## config.mk

```make
export PLATFORM = ihp-sg13g2
export DESIGN_NAME = simd_mul_arbiter
export DESIGN_NICKNAME = d
export VERILOG_FILES = /design/src/rtl/simd_mul_arbiter_pkg.sv /design/src/rtl/simd_mul_arb_tag_fifo.sv /design/src/rtl/simd_mul_arbiter.sv
export SDC_FILE = /design/constraint.sdc
export NUM_CORES = 1
export LEC_CHECK = 0
export BUFFER_PORTS_ARGS = -buffer_cell sg13g2_buf_2
export CORE_AREA = 18 18 245 248
export CTS_BUF_LIST = sg13g2_buf_4 sg13g2_buf_8 sg13g2_buf_16
export CTS_CLUSTER_DIAMETER = 50
export DETAILED_ROUTE_END_ITERATION = 16
export DIE_AREA = 0 0 263 266
export PLACE_DENSITY = 0.49
export SYNTH_ARGS = -nofsm -noshare
export SYNTH_HDL_FRONTEND = slang
export SYNTH_HIERARCHICAL = 1
export SYNTH_SLANG_ARGS = --single-unit
```

## constraint.sdc

```tcl
create_clock -name clk_i -period 1.3 [get_ports clk_i]
set_input_delay 0.26 -clock clk_i [delete_from_list [all_inputs] [get_ports clk_i]]
set_output_delay 0.26 -clock clk_i [all_outputs]
set_load 0.005 [all_outputs]
```

## src/rtl/simd_mul_arbiter_pkg.sv

```systemverilog
// Shared types for the SIMD multiplier arbiter: element/strobe types, op codes,
// the multiplier request bundle and the performance counter width.
package simd_mul_arbiter_pkg;

  localparam int unsigned ELEN = 64;

  typedef logic [ELEN-1:0]   elen_t;
  typedef logic [ELEN/8-1:0] strb_t;

  typedef enum logic [2:0] {
    VMUL,
    VMULH,
    VMULHU,
    VMACC,
    VNMSAC,
    VMADD,
    VNMSUB
  } ara_op_e;

  typedef struct packed {
    ara_op_e op;
    elen_t   a;
    elen_t   b;
    elen_t   c;
    strb_t   mask;
  } mul_req_t;

  localparam int unsigned SimdMulArbPerfW = 32;

  function automatic int unsigned id_width(input int unsigned n);
    return (n > 1) ? $clog2(n) : 1;
  endfunction

endpackage

```

## src/rtl/simd_mul_arb_tag_fifo.sv

```systemverilog
// Order-preserving FIFO of requester IDs for operations in flight in the
// multiplier. Depth need not be a power of two; push and pop may coincide when full.
module simd_mul_arb_tag_fifo #(
  parameter int unsigned Depth = 1,
  parameter int unsigned Width = 1,
  parameter int unsigned CntW  = $clog2(Depth + 1)
) (
  input  logic             clk_i,
  input  logic             rst_i,
  input  logic             push_i,
  input  logic             pop_i,
  input  logic [Width-1:0] data_i,
  output logic [Width-1:0] data_o,
  output logic             full_o,
  output logic             empty_o,
  output logic [CntW-1:0]  usage_o
);

  localparam int unsigned PtrW = (Depth > 1) ? $clog2(Depth) : 1;
  localparam logic [PtrW-1:0] LastPtr = PtrW'(Depth - 1);

  logic [Width-1:0] mem [Depth];
  logic [PtrW-1:0]  wptr, rptr;
  logic [CntW-1:0]  cnt;

  always_ff @(posedge clk_i) begin
    if (rst_i) begin
      wptr <= '0;
      rptr <= '0;
      cnt  <= '0;
    end else begin
      if (push_i) wptr <= (wptr == LastPtr) ? '0 : wptr + PtrW'(1);
      if (pop_i)  rptr <= (rptr == LastPtr) ? '0 : rptr + PtrW'(1);
      case ({push_i, pop_i})
        2'b10:   cnt <= cnt + CntW'(1);
        2'b01:   cnt <= cnt - CntW'(1);
        default: cnt <= cnt;
      endcase
    end
  end

  // Tag storage carries no reset; validity is tracked by cnt alone.
  always_ff @(posedge clk_i) begin
    if (push_i) mem[wptr] <= data_i;
  end

  assign data_o  = mem[rptr];
  assign full_o  = (cnt == CntW'(Depth));
  assign empty_o = (cnt == '0);
  assign usage_o = cnt;

endmodule

```

## src/rtl/simd_mul_arbiter.sv

```systemverilog
// Round-robin sharing of one pipelined SIMD multiplier among NumReq requesters,
// with in-order result routing. Optional perf counters: SIMD_MUL_ARB_PERF_EN.
module simd_mul_arbiter
  import simd_mul_arbiter_pkg::*;
#(
  parameter int unsigned NumReq      = 2,
  parameter int unsigned NumPipeRegs = 0,
  parameter int unsigned MaxInflight = NumPipeRegs + 1,
  parameter int unsigned IdWidth     = id_width(NumReq)
) (
  input  logic                  clk_i,
  input  logic                  rst_i,
  input  logic [NumReq-1:0]     req_valid_i,
  output logic [NumReq-1:0]     req_ready_o,
  input  mul_req_t [NumReq-1:0] req_i,
  output logic                  mul_valid_o,
  input  logic                  mul_ready_i,
  output mul_req_t              mul_req_o,
  input  logic                  mul_valid_i,
  output logic                  mul_ready_o,
  input  elen_t                 mul_result_i,
  input  strb_t                 mul_mask_i,
  output logic [NumReq-1:0]     res_valid_o,
  input  logic [NumReq-1:0]     res_ready_i,
  output elen_t                 res_result_o,
  output strb_t                 res_mask_o
`ifdef SIMD_MUL_ARB_PERF_EN
  ,
  output logic [NumReq-1:0][SimdMulArbPerfW-1:0] perf_grant_cnt_o,
  output logic [SimdMulArbPerfW-1:0]             perf_stall_cnt_o
`endif
);

  localparam int unsigned CntW = $clog2(MaxInflight + 1);
  localparam logic [IdWidth-1:0] LastId = IdWidth'(NumReq - 1);

  logic [IdWidth-1:0] rr_ptr, lock_idx, rr_idx, grant_idx, head;
  logic               lock, rr_found, grant_vld, issue_hs;
  logic               fifo_full, fifo_empty, fifo_pop;
  logic [CntW-1:0]    fifo_usage;

  // Scan from rr_ptr upwards; descending loop so the closest index wins.
  always_comb begin
    logic [IdWidth-1:0] idx;
    rr_idx   = rr_ptr;
    rr_found = 1'b0;
    for (int i = NumReq - 1; i >= 0; i--) begin
      idx = IdWidth'((int'(rr_ptr) + i) % NumReq);
      if (req_valid_i[idx]) begin
        rr_found = 1'b1;
        rr_idx   = idx;
      end
    end
  end

  assign grant_idx   = lock ? lock_idx : rr_idx;
  assign grant_vld   = !rst_i && (lock ? req_valid_i[lock_idx] : rr_found) &&
                       (!fifo_full || fifo_pop);
  assign issue_hs    = grant_vld && mul_ready_i;
  assign mul_valid_o = grant_vld;
  assign mul_req_o   = grant_vld ? req_i[grant_idx] : '0;

  always_comb begin
    req_ready_o = '0;
    if (grant_vld) req_ready_o[grant_idx] = mul_ready_i;
  end

  always_ff @(posedge clk_i) begin
    if (rst_i) begin
      rr_ptr   <= '0;
      lock     <= 1'b0;
      lock_idx <= '0;
    end else if (issue_hs) begin
      rr_ptr <= (grant_idx == LastId) ? '0 : grant_idx + IdWidth'(1);
      lock   <= 1'b0;
    end else if (grant_vld) begin
      lock     <= 1'b1;
      lock_idx <= grant_idx;
    end
  end

  simd_mul_arb_tag_fifo #(
    .Depth (MaxInflight),
    .Width (IdWidth),
    .CntW  (CntW)
  ) i_tag_fifo (
    .clk_i   (clk_i),
    .rst_i   (rst_i),
    .push_i  (issue_hs),
    .pop_i   (fifo_pop),
    .data_i  (grant_idx),
    .data_o  (head),
    .full_o  (fifo_full),
    .empty_o (fifo_empty),
    .usage_o (fifo_usage)
  );

  // A stalled head requester blocks every return, keeping results in issue order.
  assign mul_ready_o = !rst_i && !fifo_empty && res_ready_i[head];
  assign fifo_pop    = mul_valid_i && mul_ready_o;

  always_comb begin
    res_valid_o = '0;
    if (!rst_i && !fifo_empty) res_valid_o[head] = mul_valid_i;
  end

  assign res_result_o = rst_i ? '0 : mul_result_i;
  assign res_mask_o   = rst_i ? '0 : mul_mask_i;

`ifdef SIMD_MUL_ARB_PERF_EN
  always_ff @(posedge clk_i) begin
    if (rst_i) begin
      perf_grant_cnt_o <= '0;
      perf_stall_cnt_o <= '0;
    end else begin
      for (int r = 0; r < NumReq; r++) begin
        if (issue_hs && grant_idx == IdWidth'(r) && perf_grant_cnt_o[r] != '1)
          perf_grant_cnt_o[r] <= perf_grant_cnt_o[r] + SimdMulArbPerfW'(1);
      end
      if (|req_valid_i && !issue_hs && perf_stall_cnt_o != '1)
        perf_stall_cnt_o <= perf_stall_cnt_o + SimdMulArbPerfW'(1);
    end
  end
`endif

`ifndef SYNTHESIS
  a_no_orphan_result : assert property (@(posedge clk_i) disable iff (rst_i)
    !(mul_valid_i && fifo_empty));
  a_usage_bound : assert property (@(posedge clk_i) disable iff (rst_i)
    fifo_usage <= CntW'(MaxInflight));
`endif

endmodule

```

Yosys cells after proc, flatten, opt, wreduce, memory -nomap -nowiden
Memory sizes are Yosys's and may differ from the RTL's. Index checks and enable logic that the tools add are counted.

Register bits: 4. Memory bits (writable): 1. Bits of input ports: 486. Output and inout bits: 281. Word-level logic and storage cells: 64. Memories: 1.

Memory list: i_tag_fifo.mem (words 1, width 1, read ports 1, clocked after Yosys merged registers in 0, wr ports 1, RTL line simd_mul_arb_tag_fifo.sv:22) `logic [Width-1:0] mem [Depth];`.

Add/sub/neg operators: 4. $lt $le $gt $ge: 7. Eq/ne operators: 2. Muxes and demuxes: 29. Bitwise logic cells: 3. Reductions and logical operators: 14.

Operators with widths (number): two-way mux 203 bit (3); two-way mux 64 bit (1); two-way mux 1 bit (19); < comparator 1 x 2 -> 1 bit (second input constant) (5); logical AND 1 bit (8); two-way mux 8 bit (1); bitwise AND 2 bit (2); two-way mux 2 bit (2); adder 1 bit (second input constant) (3); demux 1 bit (select 1 bit) (2); == test 2 x 1 -> 1 bit (second input constant) (1); == test 2 bit (second input constant) (1); >= comparator 1 bit (second input constant) (2); zero test 1 bit (2); case mux 1 bit (2 select lines) (1); AND reduction 2 bit (1); nonzero test 2 bit (1); OR reduction 2 bit (1); logical OR 1 bit (1); inverter 1 bit (1); subtractor 1 bit (second input constant) (1).

Depth between registers and ports, before layout
Gate-level depths: netlist of the first run.

Depth in word-level cells: 12. Mapped depth: 11. Depth with buffers taken out: 10.

Cells and area by module
The synthesis of the first run kept the hierarchy.

Modules (own cells, without submodules): simd_mul_arbiter (times used 1, cells an instance 798, area each 6791.3 µm², sequential area each 147.0 µm²); simd_mul_arb_tag_fifo (times used 1, cells an instance 10, area each 186.9 µm², sequential area each 98.0 µm²).

Worst setup path after synthesis of the first run
Ideal clock, no wire load.

Path kind: input -> register. Start point: in rst_i. End point: reg i_tag_fifo.cnt (netlist: i_tag_fifo/full_o). Library setup time: 0.122 ns. Arrival: 1.223 ns. Required time: 1.178 ns. Slack: -0.045 ns. Cell stages on the path: 11. Buffers on the path: 2. Cells stage by stage: buf_4 -> nor2_2 -> nand3_1 -> nand2_1 -> nand3b_1 -> buf_4 -> inv_4 -> nand2_2 -> inv_1 -> xnor2_1 -> mux2_1.

Longest elaborated chain between the ends: 9. Elaborated cells between the ends (all ways): 12. Those cells by class: 2 x eq/ne; 1 x mux; 9 x reduce/logical.

Ends and longest elaborated chain: from (decl) (RTL line simd_mul_arbiter.sv:12) `input logic rst_i,`; zero test 1 bit * (RTL line simd_mul_arbiter.sv:57, simd_mul_arbiter.sv:99); logical AND 1 bit (2 in series) (RTL line simd_mul_arbiter.sv:99) `assign mul_ready_o = !rst_i && !fifo_empty && res_ready_i[head];`; logical AND 1 bit (RTL line simd_mul_arbiter.sv:100) `assign fifo_pop = mul_valid_i && mul_ready_o;`; logical OR 1 bit (RTL line simd_mul_arbiter.sv:58) `(!fifo_full || fifo_pop);`; logical AND 1 bit * (RTL line simd_mul_arbiter.sv:57) `assign grant_vld = !rst_i && (lock ? req_valid_i[lock_idx] : rr_found) &&`; net mul_valid_o (RTL line simd_mul_arbiter.sv:16) `output logic mul_valid_o,`; logical AND 1 bit * (RTL line simd_mul_arbiter.sv:59) `assign issue_hs = grant_vld && mul_ready_i;`; net issue_hs (RTL line simd_mul_arbiter.sv:38) `logic lock, rr_found, grant_vld, issue_hs;`; == test 2 x 1 -> 1 bit or == test 2 bit (tied branches) (RTL line simd_mul_arb_tag_fifo.sv:34) `case ({push_i, pop_i})`; case mux 1 bit (2 select lines) or nonzero test 2 bit (tied branches); to (signal assigned) (RTL line simd_mul_arb_tag_fifo.sv:35) `2'b10: cnt <= cnt + CntW'(1);`; to (signal assigned) (RTL line simd_mul_arb_tag_fifo.sv:36) `2'b01: cnt <= cnt - CntW'(1);`; to (signal assigned) (RTL line simd_mul_arb_tag_fifo.sv:37) `default: cnt <= cnt;`; to (decl) (RTL line simd_mul_arb_tag_fifo.sv:24) `logic [CntW-1:0] cnt;`.

The timed path passes the listed nets; every way through them passes the cells marked *. A chain may end at the register's enable or synchronous reset.

==> impl_results.md, run 1 <==
- Failing checks: negative setup slack
- Final core occ: 36.3%
- Max_cap viols: 0
- Initial core utilization: 13.6%
- PortBufs: 766
- Die height: 266 um
- WHS: 0.382 ns
- Clk Latency, worst-skew pair: 0.12 ns
- CTS tree: built
- Nets: 2207
- Ports: 767
- CTS Hold Bufs: 0
- Metal2 WL: 28.9 mm
- Hold crit path type: reg2reg
- Total GRT Usage: 9.76%
- Worst EP required: 1.04 ns
- CP arrival: 1.35 ns
- CP dominant cell by count: buf_8
- CP endpoint kind: output port
- Post-DRT Antenna Nets: 0
- Warnings from Yosys: 4
- Antenna cells: 0
- Pwr dens: 240 mW/mm2
- Die area: 0.0700 mm2
- Initial antenna violation count: 0
- Final Hold Viols: 0
- Final Skew: 0.000138 ns
- Max VDD drop: 6.05 mV
- Multi-input logic area: 0.00689 mm2
- Die X: 263 um
- FF+latch area: 249 um2
- Layout area overhead: 167%
- CP max-delay cell: dfrbpq_2
- Worst slack, placed: -0.721 ns
- Slowest Stage Delay on Critical Path: 0.18 ns
- First-pass DRT Iterations: 4
- Unrepaired setup endpoints after global routing: true
- Period utilization: 124%
- Syn_area_per_cell: 8.64 um2
- Final setup viols: 210
- CP Launch Type: flip-flop
- # DRC: 0
- CP delay by family, top: buffers and inverters
- GR Overflow Total: 0
- Root buf cell: buf_8
- Placed Cells: 1688
- Max Buffers Root-to-Sink: 2
- Crit path buf inv count: 5
- Max_slew headroom: 93.7%
- First-pass GRT wire length: 75.6 mm
- Core area: 0.0514 mm2
- CP max FO: 8
- Routed len/inst: 33.0 um
- Dpl hpwl: 49.7 mm
- # fillers: 3541
- Worst-Margin Slew: 0.157 ns
- DR top layer: Metal5
- DR iter-0 viols: 350
- Metal4 WL: 1.24 mm
- Min Tclk post-route: 1.61 ns
- TAP cells: 0
- Mapped Cells: 807
- Fmax: 0.620 GHz
- Post-Layout Cell Count: 1720
- GPL Wtd Cong: 0.661
- Kind of critical path: reg2out
- Site row count: 60
- Vias in the first global route: 9103
- Final Worst Setup Slack: -0.312 ns
- Share of layout cells above drive strength 1: 65.3%
- Leakage: 2210 nW
- Post-Syn Area: 0.00697 mm2
- Clock transition at the registers of the reported paths: 0.02 ns
- Total detailed-routing wirelength: 56.7 mm
- Vias: 8692
- Slew Limit Fails: 0
- Vias per cell: 5.05
- Number of CTS-inserted buffers: 3
- H-tree levels: 1
- CTS sink count: 5
- Critical-path cell list: mux2_1 -> nand3_1 -> nand2_2 -> nand3b_1 -> buf_8 -> buf_8 -> buf_16 -> buf_8 -> a21oi_2 -> buf_2
- Final Power: 4.48 mW
- Max-fanout violation count: 0
- Largest net degree at the start of global routing: 9
- Status: finished with violations
- Metal3 WL: 26.5 mm
[flip-flops by register name (all words and copies together) (netlist names)]
name / flops
i_tag_fifo/mem: 1
rr_ptr: 1
lock_idx: 1
lock: 1
i_tag_fifo/full_o: 1
[worst reg2reg max path, delay by kind of cell (launching register included)]
kind	cells	stage delay (ns)
AO/OA/AOI/OAI	1	0.07
buffers and inverters	11	0.75
flip-flops	1	0.18
multiplexers	1	0.14
AND/OR/NAND/NOR	3	0.26
[worst paths after layout]
check	start	to	slack (ns)	cells after the start
worst max-delay path	i_tag_fifo/mem[0]$_DFFE_PP_	mul_req_o[141]	-0.31	10
worst max register to register	i_tag_fifo/mem[0]$_DFFE_PP_	lock$_SDFFE_PP0P_	-0.23	16
worst min register to register	lock$_SDFFE_PP0P_	lock$_SDFFE_PP0P_	0.38	3
worst min-delay path	lock$_SDFFE_PP0P_	lock$_SDFFE_PP0P_	0.38	3
[cells in the final DEF (no fill, tap or decap)]
cell type,n
buf_2,793
nand2_1,384
a21oi_2,175
buf_1,77
nor2b_1,73
buf_8,50
buf_16,49
a21oi_1,31
nand2_2,27
buf_4,17
tiehi,5
inv_1,4
nor2_1,4
mux2_1,4
nand3_1,3
nor2_2,3
dfrbpq_1,3
nand2b_1,2
nor2b_2,2
mux2_2,2
inv_4,2
dfrbpq_2,2
or2_1,1
nand3b_1,1
inv_2,1
and2_1,1
and3_1,1
o21ai_1,1
or3_1,1
xnor2_1,1
[power by group]
| part | switching, mW | internal [mW] |
|---|---|---|
| clock network | 0.0510 | 0.171 |
| registers | 0.00911 | 0.241 |
| logic | 1.72 | 2.28 |
[repair_timing]
item	CTS	global route
resized for setup	297	79
setup endpoints to repair	236	233
pin swaps	12	6
setup buffers	34	8
[stage by stage]
step	setup TNS (ns)	instance area, um2
floorplan	0	6990
global placement	-53.93	15400
detailed placement	-66.75	15400
CTS	-44.68	18000
global route	-73.28	18600
finish	-52.82	18600
[cell type report]
| cell class | count | area share [%] |
|---|---|---|
| Clock buffer | 3 | 0.380 |
| Clock inverter | 1 | 0.0292 |
| Inverter | 6 | 0.244 |
| Multi-Input combinational cell | 717 | 37.0 |
| Sequential cell | 5 | 1.33 |
| Tie cell | 5 | 0.195 |
| Timing Repair Buffer | 983 | 60.8 |
[per-layer routing]
layer,up-vias,track usage [%]
Metal5,-,0
Metal2,4121,22.9
Metal3,157,16.7
Metal4,8,0.125
Metal1,4406,-
(Power assumes the default switching activity.)
==> run 2, diff against run 1 <==
- MAX_ROUTING_LAYER: not set -> Metal4
==> run 2 against run 1 <==
Net effect:
- the run still ends with negative setup slack unresolved
- cell count did not move
- global-route usage rose by 3.8 points
- clock power barely moved
- fmax barely moved
- non-clock buffer count did not move
- flip-flop and latch count did not move
- die area did not move
- total power barely moved
- wire length rose by 0.10%
- hold slack barely moved
- largest cell class unchanged
- largest power group unchanged
==> impl_results.md, run 2 (synthesis gave the netlist of run 1 again) <==
- Root buf cell: buf_8 (unchanged)
- First-pass DRT Iterations: 4 (unchanged)
- Max_slew headroom: 93.8% (was 93.7%)
- Pwr dens: 241 mW/mm2 (was 240 mW/mm2)
- Dpl hpwl: 49.7 mm (unchanged)
- CTS Hold Bufs: 0 (unchanged)
- Period utilization: 124% (about the same)
- Slew Limit Fails: 0 (unchanged)
- Max-fanout violation count: 0 (unchanged)
- CP delay by family, top: buffers and inverters (unchanged)
- Worst slack, placed: -0.721 ns (unchanged)
- GR Overflow Total: 0 (unchanged)
- Metal2 WL: 28.8 mm (was 28.9 mm)
- Max Buffers Root-to-Sink: 2 (unchanged)
- Die X: 263 um (unchanged)
- Metal3 WL: 26.6 mm (was 26.5 mm)
- # DRC: 0 (unchanged)
- Initial core utilization: 13.6% (unchanged)
- Most frequent cells in the layout: buf_2 (793), nand2_1 (384), a21oi_2 (175) (unchanged)
- CP max-delay cell: dfrbpq_2 (unchanged)
- CP max FO: 8 (unchanged)
- Final Hold Viols: 0 (unchanged)
- Busiest metal layer after global routing: Metal2 (unchanged)
- Failing checks: negative setup slack (unchanged)
- Metal2 Track Usage GR: 22.8% (was 22.9%)
- Clk Latency, worst-skew pair: 0.12 ns (about the same)
- Number of CTS-inserted buffers: 3 (unchanged)
- H-tree levels: 1 (unchanged)
- Max_cap viols: 0 (unchanged)
- Final core occ: 36.3% (unchanged)
- CTS tree: built (unchanged)
- PortBufs: 766 (unchanged)
- Ports: 767 (unchanged)
- Grt Metal4 use: 0.250% (was 0.125%)
- Kind of critical path: reg2out (unchanged)
- Critical-path cell list: mux2_1 -> nand3_1 -> nand2_2 -> nand3b_1 -> buf_8 -> buf_8 -> buf_8 -> buf_8 -> a21oi_1 -> buf_2 (was mux2_1 -> nand3_1 -> nand2_2 -> nand3b_1 -> buf_8 -> buf_8 -> buf_16 -> buf_8 -> a21oi_2 -> buf_2)
- Nets: 2207 (unchanged)
- Vias: 8739 (was 8692)
- Total detailed-routing wirelength: 56.8 mm (was 56.7 mm)
- Core area: 0.0514 mm2 (unchanged)
- Unrepaired setup endpoints after global routing: true (unchanged)
- First-pass GRT wire length: 75.6 mm (about the same)
- Grt Metal3 use: 16.7% (about the same)
- Total GRT Usage: 13.5% (was 9.76%)
- Final Worst Setup Slack: -0.312 ns (about the same)
- CP Launch Type: flip-flop (unchanged)
- Min Tclk post-route: 1.61 ns (about the same)
- FF+latch area: 249 um2 (unchanged)
- CTS sink count: 5 (unchanged)
- Antenna cells: 0 (unchanged)
- Site row count: 60 (unchanged)
- Share of layout cells above drive strength 1: 65.3% (unchanged)
- Most common cell after layout, fill and taps aside: buf_2 (unchanged)
- WHS: 0.382 ns (about the same)
- GPL Wtd Cong: 0.838 (was 0.661)
- Clock transition at the registers of the reported paths: 0.02 ns (about the same)
- Fmax: 0.620 GHz (about the same)
- DR iter-0 viols: 417 (was 350)
- CP dominant cell by count: buf_8 (unchanged)
- TAP cells: 0 (unchanged)
- Max VDD drop: 6.05 mV (about the same)
- Final Skew: 0.000122 ns (was 0.000138 ns)
- CP arrival: 1.35 ns (about the same)
- Vias in the first global route: 9196 (was 9103)
- Final setup viols: 210 (unchanged)
- Vias per cell: 5.08 (was 5.05)
- Post-DRT Antenna Nets: 0 (unchanged)
- Status: finished with violations (unchanged)
- Hold crit path type: reg2reg (unchanged)
- Die area: 0.0700 mm2 (unchanged)
- Layout area overhead: 167% (unchanged)
- Leakage: 2210 nW (unchanged)
- CP endpoint kind: output port (unchanged)
- # fillers: 3541 (unchanged)
- Metal4 WL: 1.38 mm (was 1.24 mm)
- Slowest Stage Delay on Critical Path: 0.18 ns (about the same)
- Multi-input logic area: 0.00689 mm2 (unchanged)
- Largest net degree at the start of global routing: 9 (unchanged)
- Worst EP required: 1.04 ns (about the same)
- Routed len/inst: 33.0 um (about the same)
- Die height: 266 um (unchanged)
- Crit path buf inv count: 5 (unchanged)
- Initial antenna violation count: 0 (unchanged)
- Worst-Margin Slew: 0.154 ns (was 0.157 ns)
-- run 2: cell counts in the layout (fill, tap and decap cells not counted) --
No cell type changed its count.
-- run 2: final cells by class --
| class | instances | area share, % |
|---|---|---|
| multi-input cells | 717 | 37.0 |
| flip-flops and latches | 5 | 1.33 |
| inverters | 6 | 0.244 |
| clock buffers | 3 | 0.380 |
| clock inverters | 1 | 0.0292 |
| tie cells | 5 | 0.195 |
| repair buffers | 983 | 60.8 |
-- run 2: metrics by stage --
step / TNS (ns) / std cells / total power [mW] / instance area, um2
2_1_floorplan: 0 / 810 / 1.36 / 6990
3_5_place_dp: -66.75 / 1688 / 3.19 / 15400
3_3_place_gp: -53.93 / 1686 / 3.19 / 15400
5_1_grt: -73.22 / 1720 / 4.77 / 18600
6_report: -53.07 / 1720 / 4.48 / 18600
4_1_cts: -44.68 / 1722 / 4.26 / 18000
-- run 2: path summary, 6_finish.rpt --
path                                     from                  end  slack, ns  cells past startpoint
setup reg to reg  i_tag_fifo/mem[0]$_DFFE_PP_  rr_ptr$_SDFFE_PP0P_      -0.23                     13
hold reg to reg             lock$_SDFFE_PP0P_    lock$_SDFFE_PP0P_       0.38                      3
hold / removal              lock$_SDFFE_PP0P_    lock$_SDFFE_PP0P_       0.38                      3
setup / recovery  i_tag_fifo/mem[0]$_DFFE_PP_       mul_req_o[175]      -0.31                     10
-- run 2: metal layers --
layer | vias to the layer above | share of wire [%]
Metal3 | 163 | 47
Metal2 | 4176 | 51
Metal5 | - | 0
Metal4 | 0 | 2.4
Metal1 | 4400 | -
-- run 2: worst min-delay path: cells and delay by family (launching register included) --
family	cells	cell delay, ns
flip-flops	1	0.17
buffers and inverters	1	0.09
AO/OA/AOI/OAI	1	0.05
AND/OR/NAND/NOR	1	0.04
-- run 2: what timing repair did --
item                       in CTS  in global routing
setup endpoints to repair     236                233
pin swaps                      12                  6
setup buffers                  34                  8
gates resized for setup       297                 79
-- run 2: power by group --
part           internal (mW)  switching (mW)
Clock                  0.171          0.0510
Combinational           2.28            1.73
Sequential             0.241         0.00887
==> run 3, diff against run 2 <==
- clock period: 1.3 -> 1.35 ns (I/O delays scaled with it)
==> run 3 against run 2 <==
Net effect:
- the flow still finishes with violations (negative setup slack)
- critical path depth grew 1
- clock skew grew 0.00054 ns
- total power shrank 4.8%
- utilization shrank 0.83 points
- wire length grew 0.36%
- count of clock-buffer cells in the layout is the same
- die area is the same
- hold slack gained 0.0088 ns
- worst setup slack lost 0.035 ns
- non-clock buffer count shrank 13
- highest routed layer unchanged
==> impl_results.md, run 3 (synthesis gave the netlist of run 1 again) <==
- Status: finished with violations (unchanged)
- Failing checks: negative setup slack (unchanged)
- H-tree levels: 1 (unchanged)
- CP endpoint kind: output port (unchanged)
- Post-DP Area: 0.0155 mm2 (was 0.0154 mm2)
- PortBufs: 766 (unchanged)
- Vias: 8546 (was 8739)
- P_int: 2.58 mW (was 2.69 mW)
- Most frequent cells in the layout: buf_2 (793), nand2_1 (364), a21oi_2 (131) (was buf_2 (793), nand2_1 (384), a21oi_2 (175))
- Total detailed-routing wirelength: 57.0 mm (was 56.8 mm)
- Metal3 WL: 28.6 mm (was 26.6 mm)
- Max VDD drop: 6.54 mV (was 6.05 mV)
- Metal4 WL: 1.11 mm (was 1.38 mm)
- WHS: 0.391 ns (was 0.382 ns)
- Sw Ratio: 39.5% (was 39.8%)
- Kind of critical path: reg2out (unchanged)
- # fillers: 3545 (was 3541)
- Setup_tns: -63.79 ns (was -53.07 ns)
- Hold_sp: lock_idx$_SDFFE_PP0P_ (was lock$_SDFFE_PP0P_)
- Final Hold Viols: 0 (unchanged)
- Final Instance Area: 0.0182 mm2 (was 0.0186 mm2)
- Max Buffers Root-to-Sink: 2 (unchanged)
- Vias in the first global route: 9042 (was 9196)
- Clk pwr share: 5.2% (was 5.0%)
- CTS tree: built (unchanged)
- CP Launch Type: flip-flop (unchanged)
- Site row count: 60 (unchanged)
- Max_cap viols: 0 (unchanged)
- Hold crit path type: reg2reg (unchanged)
- CTS sink count: 5 (unchanged)
- Worst Setup SP: i_tag_fifo/mem[0]$_DFFE_PP_ (unchanged)
- Slew Limit Fails: 0 (unchanged)
- Initial core utilization: 13.6% (unchanged)
- First-pass DRT Iterations: 4 (unchanged)
- RR Startpoint: i_tag_fifo/mem[0]$_DFFE_PP_ (unchanged)
- Dpl hpwl: 51.0 mm (was 49.7 mm)
- Fmax: 0.589 GHz
- Min Tclk post-route: 1.70 ns
- GR Overflow Total: 0 (unchanged)
- Leakage: 2230 nW (was 2210 nW)
- GPL Wtd Cong: 0.828 (was 0.838)
- Core area: 0.0514 mm2 (unchanged)
- Worst EP required: 1.08 ns (was 1.04 ns)
- CP max FO: 8 (unchanged)
- Largest net degree at the start of global routing: 9 (unchanged)
- First-pass GRT wire length: 75.3 mm (was 75.6 mm)
- TAP cells: 0 (unchanged)
- Period utilization: 126%
- Clk Latency, worst-skew pair: 0.12 ns (about the same)
- Worst-Margin Slew: 0.204 ns (was 0.154 ns)
- CP arrival: 1.43 ns (was 1.35 ns)
- Post-DRT Antenna Nets: 0 (unchanged)
- Pwr dens: 234 mW/mm2 (was 241 mW/mm2)
- Final Skew: 0.000665 ns (was 0.000122 ns)
- Root buf cell: buf_8 (unchanged)
- Unrepaired setup endpoints after global routing: true (unchanged)
- Final Worst Setup Slack: -0.348 ns (was -0.312 ns)
- Comb pwr share: 89.2% (was 89.4%)
- Max-fanout violation count: 0 (unchanged)
- Vias per cell: 5.01 (was 5.08)
- Worst slack, placed: -0.563 ns (was -0.721 ns)
- Die height: 266 um (unchanged)
- Share of layout cells above drive strength 1: 63.9% (was 65.3%)
- Clock transition at the registers of the reported paths: 0.02 ns (about the same)
- DR iter-0 viols: 363 (was 417)
- # DRC: 0 (unchanged)
- Routed len/inst: 33.4 um (was 33.0 um)
- Number of CTS-inserted buffers: 3 (unchanged)
- Final setup viols: 210 (unchanged)
- Max_slew headroom: 91.9% (was 93.8%)
- Initial antenna violation count: 0 (unchanged)
- Flop pwr share: 5.6% (about the same)
- Die area: 0.0700 mm2 (unchanged)
- Nets: 2194 (was 2207)
- Antenna cells: 0 (unchanged)
- Layout area overhead: 161% (was 167%)
- Ports: 767 (unchanged)
- Most common cell after layout, fill and taps aside: buf_2 (unchanged)
- Total GRT Usage: 13.7% (was 13.5%)
- P_sw: 1.69 mW (was 1.78 mW)
- Die X: 263 um (unchanged)
- Metal2 WL: 27.3 mm (was 28.8 mm)
==> run 3: cell count changes in the layout (fill, tap and decap cells not counted), sizes merged <==
cell  change
buf      -13
==> run 3: metrics by stage <==
step	utilization, %	power [mW]	std cells
after CTS	34.6	4.12	1706
final	35.4	4.27	1707
after floorplan	-	1.31	810
after global placement	30.0	3.15	1678
after global routing	35.4	4.53	1707
after detailed placement	30.1	3.16	1683
==> run 3: timing repair <==
item,4_1_cts,5_1_grt
pin swaps,62,1
setup buffers,20,3
hold buffers,0,0
hold endpoints to repair,0,0
endpoints found under the setup margin,230,225
gates resized for setup,277,66
==> run 3: routing by layer <==
layer   global-route usage, %  vias to the layer above  part of all wire (%)
Metal2                   21.2                     3999                    48
Metal1                      -                     4377                     -
Metal4                  0.250                        0                   1.9
Metal5                      -                        -                     0
Metal3                   18.2                      170                    50
==> run 3: power groups by stage <==
stage / Sequential (mW) / Combinational [mW] / Clock, mW
floorplan: 0.240 / 1.07 / 0
global placement: 0.239 / 2.91 / 0
detailed placement: 0.239 / 2.92 / 0
CTS: 0.240 / 3.65 / 0.222
global route: 0.242 / 4.05 / 0.233
finish: 0.240 / 3.80 / 0.221
==> run 3: worst paths after layout <==
check | cells after the start | slack (ns) | endpoint
hold reg to reg | 3 | 0.39 | lock_idx$_SDFFE_PP0P_
setup / recovery | 11 | -0.35 | mul_req_o[68]
setup reg to reg | 14 | -0.31 | i_tag_fifo/full_o$_SDFFE_PP0P_
hold / removal | 3 | 0.39 | lock_idx$_SDFFE_PP0P_
==> run 3: area by class of cell <==
cell class	instances	area [um2]	area share, %
tie	5	36.3	0.199
clock inverter	1	5.44	0.0299
clock buffer	3	70.8	0.389
sequential	5	249	1.37
multi-input combinational	717	6720	36.9
inverter	6	43.5	0.239
timing repair buffer	970	11100	60.9
==> run 3: critical path, cell delays in order, from the launching register on <==
cell and delay, ns:
dfrbpq_2 0.18, mux2_1 0.14, nand3_1 0.12, nand2_2 0.07, buf_1 0.08, nand3b_1 0.11
buf_4 0.12, buf_8 0.11, buf_16 0.09, buf_4 0.09, a21oi_1 0.08, buf_2 0.11
